===== config.mk =====
export PLATFORM = ihp-sg13g2
export DESIGN_NAME = ram_port_arbiter
export DESIGN_NICKNAME = d
export VERILOG_FILES = /design/src/rtl/ram_port_arbiter_pkg.sv /design/src/rtl/rr_arb2.sv /design/src/rtl/ram_port_arbiter.sv
export SDC_FILE = /design/constraint.sdc
export NUM_CORES = 1
export LEC_CHECK = 0
export ABC_AREA = 1
export BUFFER_PORTS_ARGS = -buffer_cell sg13g2_buf_2
export CELL_PAD_IN_SITES_DETAIL_PLACEMENT = 2
export CELL_PAD_IN_SITES_GLOBAL_PLACEMENT = 2
export CORE_MARGIN = 17
export CORE_UTILIZATION = 12
export CTS_BUF_LIST = sg13g2_buf_8
export DETAILED_ROUTE_END_ITERATION = 8
export GPL_TIMING_DRIVEN = 0
export PLACE_DENSITY = 0.9
export SLEW_MARGIN = 20
export SYNTH_ARGS = -nofsm -noshare
export SYNTH_HDL_FRONTEND = slang
export SYNTH_SLANG_ARGS = --single-unit

===== constraint.sdc =====
create_clock -name clk -period 1.2 [get_ports clk]
set_input_delay 0.24 -clock clk [delete_from_list [all_inputs] [get_ports clk]]
set_output_delay 0.24 -clock clk [all_outputs]
set_load 0.01 [all_outputs]

===== src/rtl/ram_port_arbiter_pkg.sv =====
// Shared encodings for the RAM port-A arbiter: master ids, lock owner and the arbiter state.
package ram_port_arbiter_pkg;

  localparam logic MASTER_M0 = 1'b0;
  localparam logic MASTER_M1 = 1'b1;

  typedef enum logic [1:0] {
    LOCK_NONE = 2'd0,
    LOCK_M0   = 2'd1,
    LOCK_M1   = 2'd2
  } lock_owner_t;

  // Complete arbiter state, kept as one struct so checkers can bind to a single signal.
  typedef struct packed {
    logic        rr_ptr;
    lock_owner_t lock_owner;
  } arb_state_t;

endpackage


===== src/rtl/rr_arb2.sv =====
// Two-requester round-robin arbiter with bus lock; owns rr_ptr and lock_owner.
module rr_arb2
  import ram_port_arbiter_pkg::*;
(
  input  logic       clk,
  input  logic       rst,
  input  logic [1:0] req,
  input  logic [1:0] lock,
  output logic [1:0] gnt
);

  arb_state_t state;
  arb_state_t state_nxt;

  always_ff @(posedge clk) begin
    if (rst) begin
      state.rr_ptr     <= MASTER_M0;
      state.lock_owner <= LOCK_NONE;
    end else begin
      state <= state_nxt;
    end
  end

  // A transfer hands priority to the other master and sets or clears the lock.
  always_comb begin
    state_nxt = state;
    if (gnt[0]) begin
      state_nxt.rr_ptr     = MASTER_M1;
      state_nxt.lock_owner = lock[0] ? LOCK_M0 : LOCK_NONE;
    end else if (gnt[1]) begin
      state_nxt.rr_ptr     = MASTER_M0;
      state_nxt.lock_owner = lock[1] ? LOCK_M1 : LOCK_NONE;
    end
  end

  // A locked owner that stops requesting keeps the bus idle rather than releasing it.
  always_comb begin
    gnt = 2'b00;
    if (!rst) begin
      case (state.lock_owner)
        LOCK_M0: gnt[0] = req[0];
        LOCK_M1: gnt[1] = req[1];
        default: begin
          if (req[0] && req[1]) begin
            gnt = (state.rr_ptr == MASTER_M1) ? 2'b10 : 2'b01;
          end else begin
            gnt = req;
          end
        end
      endcase
    end
  end

endmodule


===== src/rtl/ram_port_arbiter.sv =====
// Shares RAM port A between the CPU (m0) and the time-keeping engine (m1), one access per cycle.
module ram_port_arbiter
  import ram_port_arbiter_pkg::*;
#(
  parameter int ADDRESS_WIDTH = 5
) (
  input  logic                     clk,
  input  logic                     rst,
  input  logic                     m0_req,
  input  logic                     m0_lock,
  input  logic                     m0_we,
  input  logic [ADDRESS_WIDTH-1:0] m0_addr,
  input  logic [3:0]               m0_wstrb,
  input  logic [31:0]              m0_wdata,
  output logic                     m0_gnt,
  output logic                     m0_rvalid,
  output logic [31:0]              m0_rdata,
  input  logic                     m1_req,
  input  logic                     m1_lock,
  input  logic                     m1_we,
  input  logic [ADDRESS_WIDTH-1:0] m1_addr,
  input  logic [3:0]               m1_wstrb,
  input  logic [31:0]              m1_wdata,
  output logic                     m1_gnt,
  output logic                     m1_rvalid,
  output logic [31:0]              m1_rdata,
  output logic [ADDRESS_WIDTH-1:0] ram_addra,
  output logic                     ram_rena,
  output logic                     ram_wena,
  output logic [3:0]               ram_wstrba,
  output logic [31:0]              ram_dina,
  input  logic [31:0]              ram_douta
);

  // Handshake: an access transfers in any cycle with req=1 and gnt=1; the master holds
  // addr/we/wstrb/wdata stable while req=1, and reads answer with rvalid exactly one cycle later.

  logic [1:0] gnt;
  logic       sel;
  logic       sel_we;
  logic       rd_valid_q;
  logic       rd_tag_q;

  rr_arb2 u_arb (
    .clk  (clk),
    .rst  (rst),
    .req  ({m1_req, m0_req}),
    .lock ({m1_lock, m0_lock}),
    .gnt  (gnt)
  );

  assign m0_gnt = gnt[0];
  assign m1_gnt = gnt[1];
  assign sel    = gnt[1] ? MASTER_M1 : MASTER_M0;

  always_comb begin
    if (sel == MASTER_M1) begin
      ram_addra  = m1_addr;
      ram_dina   = m1_wdata;
      ram_wstrba = m1_wstrb;
      sel_we     = m1_we;
    end else begin
      ram_addra  = m0_addr;
      ram_dina   = m0_wdata;
      ram_wstrba = m0_wstrb;
      sel_we     = m0_we;
    end
  end

  assign ram_rena = (|gnt) & ~sel_we;
  assign ram_wena = (|gnt) & sel_we;

  always_ff @(posedge clk) begin
    if (rst) begin
      rd_valid_q <= 1'b0;
      rd_tag_q   <= MASTER_M0;
    end else begin
      rd_valid_q <= ram_rena;
      rd_tag_q   <= sel;
    end
  end

  // Gating with rst drops a read that was in flight when reset arrived.
  assign m0_rvalid = rd_valid_q & (rd_tag_q == MASTER_M0) & ~rst;
  assign m1_rvalid = rd_valid_q & (rd_tag_q == MASTER_M1) & ~rst;
  assign m0_rdata  = m0_rvalid ? ram_douta : 32'h0;
  assign m1_rdata  = m1_rvalid ? ram_douta : 32'h0;

endmodule


==> results of run 1 <==
-- power groups by stage --
stage / Clock (mW) / Sequential, mW / Combinational (mW)
after floorplan: 0 / 0.247 / 0.224
after global placement: 0 / 0.248 / 0.524
after detailed placement: 0 / 0.248 / 0.569
after CTS: 0.249 / 0.248 / 0.653
after global routing: 0.265 / 0.250 / 0.767
final: 0.250 / 0.249 / 0.706
-- through the flow --
stage          area (sq um)  TNS [ps]  worst slack (ps)  std cells
3_5_place_dp           4560    -28950              -575        534
4_1_cts                5110     -7310              -234        558
6_report               5500     -6300              -230        567
2_1_floorplan          2350         0               156        287
3_3_place_gp           4450     -6510              -133        519
5_1_grt                5500    -10540              -302        567
-- placed cells by master, fill, tap and decap left out --
cell type  instances
a21oi_1            3
a21oi_2            1
buf_1             25
buf_16             8
buf_2            235
buf_4              9
buf_8             17
dfrbpq_1           2
dfrbpq_2           3
inv_1             82
inv_2              4
inv_4              1
nand2_1           36
nand2_2           12
nand3_1            8
nor2_1            51
nor2_2            19
nor3_1             1
nor3_2             3
o21ai_1           42
tiehi              5
-- logic make-up after synthesis --
logic type	share of synthesized area, %
buffers and inverters	28.7
other	0.313
DFF	10.6
AOI/OAI and AO/OA	18.0
and+or+nand+nor	42.4
-- final cells by class --
class | count | area (sq um)
Buffer | 15 | 328
Clock buffer | 3 | 70.8
Clock inverter | 1 | 5.44
Fill cell | 1484 | 13300
Inverter | 86 | 481
Multi-Input combinational cell | 176 | 1520
Sequential cell | 5 | 250
Tie cell | 5 | 36.3
Timing Repair Buffer | 276 | 2810
-- state kept, by name, indices dropped and copies added, names as in the netlist --
name / flops
u_arb.state: 3
rd_tag_q: 1
rd_valid_q: 1
-- worst max-delay path, delay by kind of cell --
family                 cells  cell delay [ps]
buffers and inverters      8              630
AO/OA/AOI/OAI              1              110
AND/OR/NAND/NOR            2              220
-- timing repair --
action                     4_1_cts  5_1_grt
setup endpoints to repair       96       93
pin swaps                       13       14
setup buffers                   21       10
resized for setup               53       53
-- final timing paths --
path | startpoint | slack [ps] | to
min | rst | 280 | u_arb.state[0]
min reg2reg | u_arb.state[2] | 330 | u_arb.state[2]
max | m1_req | -230 | ram_dina[23]
max reg2reg | u_arb.state[0] | 110 | rd_valid_q
-- layer usage --
layer   vias up  global-route usage, %  routed length (um)
Metal1     1384                      -                   -
Metal2     1132                   17.3                8610
Metal3       17                   11.5                7780
Metal4        0                      0                  86
Metal5        -                      0                   0
==> results.md, run 1 <==
* Crit path max fanout at 8
* Tot Pwr at ~1.2 mW
* Fmax at 700 MHz
* Top cells by count, synth: inv_1, nor2_1, nand2_1, o21ai_1
* Final GP Congestion at about 0.65
* Reg power frac at between 20% and 30%
* Status: finished with violations
* Pre-Repair DR Iteration Count at 4
* Total GRT Usage at between 7 and 8%
* Initial antenna violation count at 0
* Final Core Density at between 20 and 30%
* Pins over their fanout limit at 0
* First-pass GRT wire length at around 23000 um
* CTS H-Tree Depth at 1
* Pint at 0.803 mW
* Critical-path cell list: buf_2, inv_2, nor3_2, nand2_2, buf_8, buf_16, buf_16, buf_16, buf_1, o21ai_1, buf_2
* YS warnings at 1
* Gr ovfl total at 0
* Crit share post-route at 119%
* Reg clk slew, reported paths at 20 ps
* Rows at 36
* Placed wire-length estimate at approximately 15000 um
* Depth of the worst register-to-register path at 11
* Switching Fraction at about 33%
* CP endpoint kind: output port
* Finish-stage setup viols at 44
* Post-DRT Antenna Nets at 0
* Failing checks: negative setup slack
* Crit path kind: input pin to output port
* Top-area cell type share of the netlist area at a little over a fifth
* Final WL at 16500 um
* N_taps at 0
* Combinational share of power at around 59%
* Setup ws final at -230 ps
* Syn Inst Count at approximately 280
* Ranking of synthesized cells by area: nor2_1, inv_1, o21ai_1, nand2_1, dfrbpq_1
* Syn avg cell area at 8.19 sq um
* CTS tree: done
* Num Clock Sinks at 5
* Share of post-route cells with drive strength above 1 at a little under three fifths
* WL/cell at 29.0 um
* Clock Power Share at about a fifth
* # hold bufs at CTS at 0
* Cell repeated most along the worst path: buf_16
* Vias at roughly 2500
* Largest area contributor in the netlist: nor2_1
* Hold_ws at 282 ps
* DRC Markers at 0
* Die ar. at ~30000 sq um
* Startpoint types: input pin
* Max Slew Vio Count at 0
* DR iter-0 viols at between 100 and 150
* Netlist cell types at 17
* Vias per inst at 4.47
* Most instantiated library cell after synthesis: inv_1
* CTS Buf Count at 3
* Number of global-route vias before repair at around 2800
* Boundary Pins at approximately 230
* Worst Hold Class: input pin to register
* Port Buffers at ~230
* Primary FF master, synth: dfrbpq_1
* P_leak at between 800 and 900 nW
* Mapped Area at about 2300 sq um
* Initial Util at about an eighth
* Slowest library cell on the worst path: buf_2
* Layout area overhead at 138%
* Worst-Margin Slew at 208 ps
* Post-layout min period at around 1400 ps
* Nets at 690
* Worst path arrival time at 1190 ps
* Diode count at 0
* CP max stage delay at between 100 and 150 ps
* Die H at approximately 170 um
* Core box area at 18800 sq um
* Max_cap viols at 0
* Synth Register Bits at 5
* Maximum vdd drop at roughly 3 mV
* Unrepaired setup endpoints after global routing: true
* Cell area power density at 219 nW/um^2
* Largest net degree at the start of global routing at 9
* Die width at 173 um
* Max transition margin at roughly nine tenths
* Hold depth at 2
* WP data required at approximately 960 ps
* Seq/Total Area, Yosys at about a tenth
* Final Hold Fails at 0
* Worst-skew pair later-pin latency at 120 ps
* NetSw at about 0.40 mW
* Clock skew at between 2 and 3 ps
* Clock Path Buffers at 2
* Root Buffer: buf_8
Power figures use the tool's default switching activity.
==> run 2: changes to the inputs <==
- CORE_MARGIN: 17 -> 30
- CTS_BUF_LIST: sg13g2_buf_8 -> not set
==> results.md, run 2 (synthesis results as in run 1) <==
* Finish-stage setup viols at 45 (+2.3%)
* CP delay by family, top: buffers and inverters
* Largest register FFs at 3 (unchanged)
* Setup ws final at -237 ps (-7.85 ps)
* R2r setup slk at -90 ps (-200 ps)
* Crit path kind: register to output port
* Vias per inst at 4.40 (-1.5%)
* Diode count at 0 (unchanged)
* CTS Buf Count at 3 (unchanged)
* Critical-path cell list: inv_4, nor2_2, nor3_2, nand2_2, buf_8, buf_16, buf_16, buf_16, o21ai_1, buf_2
* Largest net degree at the start of global routing at 9 (unchanged)
* Worst-skew pair later-pin latency at 160 ps (+40 ps)
* Final WL at 19000 um (+16%)
* Post-layout min period at 1440 ps (+7.85 ps)
* Die ar. at 39600 sq um (+32%)
* Finished Cell Area at 5720 sq um (+4.0%)
* Clock skew at 4.26 ps (+1.61 ps)
* Worst-Margin Slew at 197 ps (-11.0 ps)
* Cell repeated most along the worst path: buf_16
* Unrepaired setup endpoints after global routing: true
* Dpl ws at -558 ps (+16.9 ps)
* Register area at 249 sq um (-0.72%)
* Multi-input logic area at 1650 sq um (+8.1%)
* Pre-Repair DR Iteration Count at 6 (+2)
* Crit share post-route at 120% (+0.65 points)
* Total GRT Usage at 5.92% (-1.1 points)
* Share of post-route cells with drive strength above 1 at 61.0% (+6.0 points)
* Layout area overhead at 147%
* WL/cell at 33.5 um (+15%)
* Pins over their fanout limit at 0 (unchanged)
* Reg clk slew, reported paths at 30 ps (about the same)
* Max_cap viols at 0 (unchanged)
* Initial Util at 12.3% (unchanged)
* CP max stage delay at 200 ps (+80 ps)
* Placed cell areas at 4560 sq um (unchanged)
* Port Buffers at 232 (unchanged)
* Initial antenna violation count at 0 (unchanged)
* Clock Path Buffers at 2 (unchanged)
* Rows at 36 (unchanged)
* DR iter-0 viols at 92 (-27%)
* First-pass GRT wire length at 24900 um (+7.3%)
* Commonest cells after routing, fill and taps aside: buf_2, inv_1, nor2_2
* Worst path arrival time at 1200 ps (about the same)
* Gr ovfl total at 0 (unchanged)
* DRC Markers at 0 (unchanged)
* Boundary Pins at 233 (unchanged)
* CTS tree: done
* Fillers at 1471 (-0.88%)
* Worst Hold Class: input pin to register
* CP bufs+invs at 6 (-2)
* Placed wire-length estimate at 17000 um (+17%)
* Nets at 692 (+0.29%)
* P_leak at 842 nW (-0.92%)
* Final Hold Fails at 0 (unchanged)
* Slowest library cell on the worst path: dfrbpq_2
* N_taps at 0 (unchanged)
* Cell area power density at 196 nW/um^2 (-11%)
* Vias at 2504 (-1.1%)
* Die H at 199 um (+15%)
* Root Buffer: buf_4
* CTS H-Tree Depth at 1 (unchanged)
* Top flop regs: u_arb.state: 3 flops, rd_tag_q: 1 flops, rd_valid_q: 1 flops
* Startpoint types: register
* Die width at 199 um (+15%)
* Tot Pwr at 1.12 mW (-7.0%)
* Core box area at 18800 sq um (unchanged)
* Hold_ws at 248 ps (-33.9 ps)
* Max Slew Vio Count at 0 (unchanged)
* Top reg by flops: u_arb.state
* Num Clock Sinks at 5 (unchanged)
* Failing checks: negative setup slack
* Maximum vdd drop at 2.63 mV (-11%)
* Fmax at 696 MHz (-0.55%)
* CP endpoint kind: output port
* Crit path max fanout at 8 (unchanged)
* Commonest non-fill, non-tap cell in the layout: buf_2
* Post-DRT Antenna Nets at 0 (unchanged)
* Number of global-route vias before repair at 2775 (-0.036%)
* Max transition margin at 92.2% (+0.44 points)
* Status: finished with violations
* Final GP Congestion at 0.619 (-4.5%)
* WP data required at 960 ps (about the same)
run 2: layer usage:
layer	share of wire, %	vias to the layer above	routed length (um)	track usage [%]
Metal1	-	1392	-	-
Metal2	58	1096	11100	15.4
Metal3	41	16	7860	8.96
Metal4	0.54	0	103	0
Metal5	0	-	0	0
run 2: where the power goes:
| part | switching (mW) | total, mW | internal, mW |
|---|---|---|---|
| clock network | 0.0491 | 0.143 | 0.0935 |
| logic | 0.344 | 0.730 | 0.386 |
| registers | 0.00568 | 0.248 | 0.242 |
run 2: layout make-up:
type / instances / area share (%)
Multi-Input combinational cell: 176 / 28.7
Clock inverter: 1 / 0.0951
Buffer: 14 / 5.39
Timing Repair Buffer: 279 / 51.5
Inverter: 86 / 8.53
Sequential cell: 5 / 4.34
Clock buffer: 3 / 0.761
Tie cell: 5 / 0.634
run 2: worst register-to-register path, stage by stage, from the launching register on:
cell,delay (ps)
dfrbpq_2,200
inv_4,30
nor2_2,40
nor3_2,110
nand2_2,90
buf_8,100
buf_16,80
buf_1,70
nand2_2,40
nand2_2,60
buf_1,70
buf_1,60
buf_1,60
buf_1,60
buf_1,60
nor2_1,50
run 2: through the flow:
stage | util, % | TNS, ps | cells
6_report | 30.4 | -8180 | 569
5_1_grt | 30.4 | -13830 | 569
4_1_cts | 27.0 | -10170 | 560
3_5_place_dp | 24.2 | -28360 | 534
3_3_place_gp | 23.7 | -8230 | 519
2_1_floorplan | - | 0 | 287
run 2: repair_timing:
item                                    in CTS  in global routing
endpoints found under the setup margin      99                 95
hold buffers                                 0                  0
setup buffers                               24                 12
gates resized for setup                     58                 94
pin swaps                                    9                 13
run 2: path summary, 6_finish.rpt:
check                                     from        endpoint  cells past startpoint
worst max register to register  u_arb.state[0]      rd_valid_q                     15
worst min register to register  u_arb.state[2]  u_arb.state[2]                      2
worst min-delay path                       rst  u_arb.state[0]                      2
worst max-delay path            u_arb.state[0]    ram_dina[17]                     10
==> run 3: changes to the inputs <==
- BUFFER_PORTS_ARGS: -buffer_cell sg13g2_buf_2 -> not set
- CORE_UTILIZATION: 12 -> 25
- DONT_BUFFER_PORTS: not set -> 1
==> results.md, run 3 (synthesis results as in run 1) <==
* Status: finished with violations
* Failing checks: negative setup slack
* DR iter-0 viols at 72 (-22%)
* Nets at 468 (-32%)
* Total GRT Usage at 7.89% (+2.0 points)
* Worst-Margin Slew at 228 ps (+31.0 ps)
* Reg clk slew, reported paths at 30 ps (about the same)
* Share of post-route cells with drive strength above 1 at 37.7% (-23 points)
* Boundary Pins at 233 (unchanged)
* Pre-Repair DR Iteration Count at 4 (-2)
* Worst Hold Class: input pin to register
* Pins over their fanout limit at 0 (unchanged)
* Vias per inst at 5.54 (+26%)
* Worst Setup SP: u_arb.state[0]
* R2r setup slk at -160 ps (-70 ps)
* Finish-stage setup viols at 100 (+120%)
* P_leak at 347 nW (-59%)
* CP endpoint kind: output port
* Combinational share of power at 56.0% (-9.1 points)
* Cell area power density at 237 nW/um^2 (+21%)
* Largest register FFs at 3 (unchanged)
* Core box area at 9070 sq um (-52%)
* Root Buffer: buf_4
* Max transition margin at 90.9% (-1.2 points)
* Vias at 1913 (-24%)
* Worst path arrival time at 1210 ps (about the same)
* Die ar. at 24400 sq um (-38%)
* Pint at 0.557 mW (-23%)
* Largest net degree at the start of global routing at 9 (unchanged)
* Layout area overhead at 65.2%
* Post-layout min period at 1450 ps (+13.1 ps)
* Clock Power Share at 16.5% (+3.7 points)
* Crit path max fanout at 8 (unchanged)
* Metal3 Use GR at 12.9% (+4.0 points)
* Gr ovfl total at 0 (unchanged)
* Clock skew at 5.23 ps (+0.969 ps)
* Top reg by flops: u_arb.state
* Fin Setup TNS at -13000 ps (-4820 ps)
* Metal2 usage at 19.3% (+3.9 points)
* Worst-skew pair later-pin latency at 170 ps (about the same)
* Crit path kind: register to output port
* Num Clock Sinks at 5 (unchanged)
* Max Slew Vio Count at 0 (unchanged)
* CP Capture Point: ram_dina[6]
* Placed wire-length estimate at 12800 um (-25%)
* Maximum vdd drop at 4.06 mV (+54%)
* Reg power frac at 27.5% (+5.4 points)
* Top flop regs: u_arb.state: 3 flops, rd_tag_q: 1 flops, rd_valid_q: 1 flops
* Depth of the worst register-to-register path at 16 (+1)
* CTS tree: done
* Port Buffers at 0 (-100%)
* Worst reg2reg path endpoint: u_arb.state[2]
* CTS Buf Count at 3 (unchanged)
* Startpoint types: register
* WL/cell at 47.2 um (+41%)
* Die H at 156 um (-21%)
* Initial antenna violation count at 0 (unchanged)
* Post-DRT Antenna Nets at 0 (unchanged)
* GRT Metal4 Usage at 0% (unchanged)
* Final GP Congestion at 0.650 (+5.1%)
* Layer with the highest usage: Metal2
* Commonest non-fill, non-tap cell in the layout: inv_1
* Final Hold Fails at 0 (unchanged)
* Die width at 156 um (-21%)
* N_taps at 0 (unchanged)
* Crit share post-route at 121% (+1.1 points)
* Final WL at 16300 um (-14%)
* Fmax at 689 MHz (-0.91%)
* WP data required at 960 ps (about the same)
* Rows at 25 (-31%)
* NetSw at 0.348 mW (-13%)
* CTS H-Tree Depth at 1 (unchanged)
* Max_cap viols at 0 (unchanged)
* Clock Path Buffers at 2 (unchanged)
* Unrepaired setup endpoints after global routing: true
* Diode count at 0 (unchanged)
* Setup ws final at -251 ps (-13.1 ps)
* Switching Fraction at 38.4% (+2.9 points)
* R2R Path Start: u_arb.state[0]
* First-pass GRT wire length at 19300 um (-22%)
* Initial Util at 25.5% (+13 points)
* Commonest cells after routing, fill and taps aside: inv_1, nor2_2, nand2_1
* Number of global-route vias before repair at 1934 (-30%)
* Tot Pwr at 0.906 mW (-19%)
* DRC Markers at 0 (unchanged)
run 3: area by class of cell:
class	count	area, sq um
buffer	13	327
clock buffer	3	43.5
clock inverter	1	5.44
fill	670	5250
inverter	86	486
multi-input combinational	176	1660
sequential	5	250
tie	5	36.3
timing repair buffer	56	1020
run 3: worst max-delay path, stage by stage, from the launching register on:
cell,delay [ps]
dfrbpq_2,200
inv_4,30
nor2_2,30
buf_2,70
nor3_2,90
nand2_2,90
buf_8,90
buf_16,80
buf_8,80
buf_16,70
o21ai_1,200
run 3: routing by layer:
| layer | share of wire, % | wire, um |
|---|---|---|
| Metal2 | 53 | 8570 |
| Metal3 | 46 | 7470 |
| Metal4 | 1.6 | 261 |
| Metal5 | 0 | 0 |
run 3: power by group through the flow:
stage / Combinational (mW) / Clock [mW] / Sequential [mW]
after floorplan: 0.224 / 0 / 0.247
after global placement: 0.292 / 0 / 0.248
after detailed placement: 0.318 / 0 / 0.248
after CTS: 0.440 / 0.140 / 0.248
after global routing: 0.554 / 0.161 / 0.250
final: 0.507 / 0.149 / 0.249
run 3: how the worst min path moves through the flow:
stage | cells past startpoint | to | from | slack, ps
after detailed placement | 1 | u_arb.state[0] | rst | 300
final | 1 | u_arb.state[0] | rst | 130
after floorplan | 2 | u_arb.state[2] | u_arb.state[2] | 280
after global routing | 1 | u_arb.state[0] | rst | 120
after CTS | 1 | u_arb.state[2] | rst | 140
after global placement | 1 | u_arb.state[0] | rst | 300
run 3: timing repair:
action                                  in CTS  in global routing
cloned                                       0                  0
hold buffers                                 0                  0
pin swaps                                   22                 29
setup buffers                               50                 16
gates resized for setup                    118                 51
hold endpoints to repair                     0                  0
endpoints found under the setup margin     110                105
run 3: stage by stage:
stage	cells	cell area (sq um)	hold WS, ps	util (%)	setup WS [ps]
final	345	3830	126	42.2	-251
after global routing	345	3830	121	42.2	-332
after CTS	340	3360	136	37.0	-214
after detailed placement	302	2450	304	27.1	-442
after global placement	287	2350	301	25.9	-86.3
after floorplan	287	2350	284	-	156
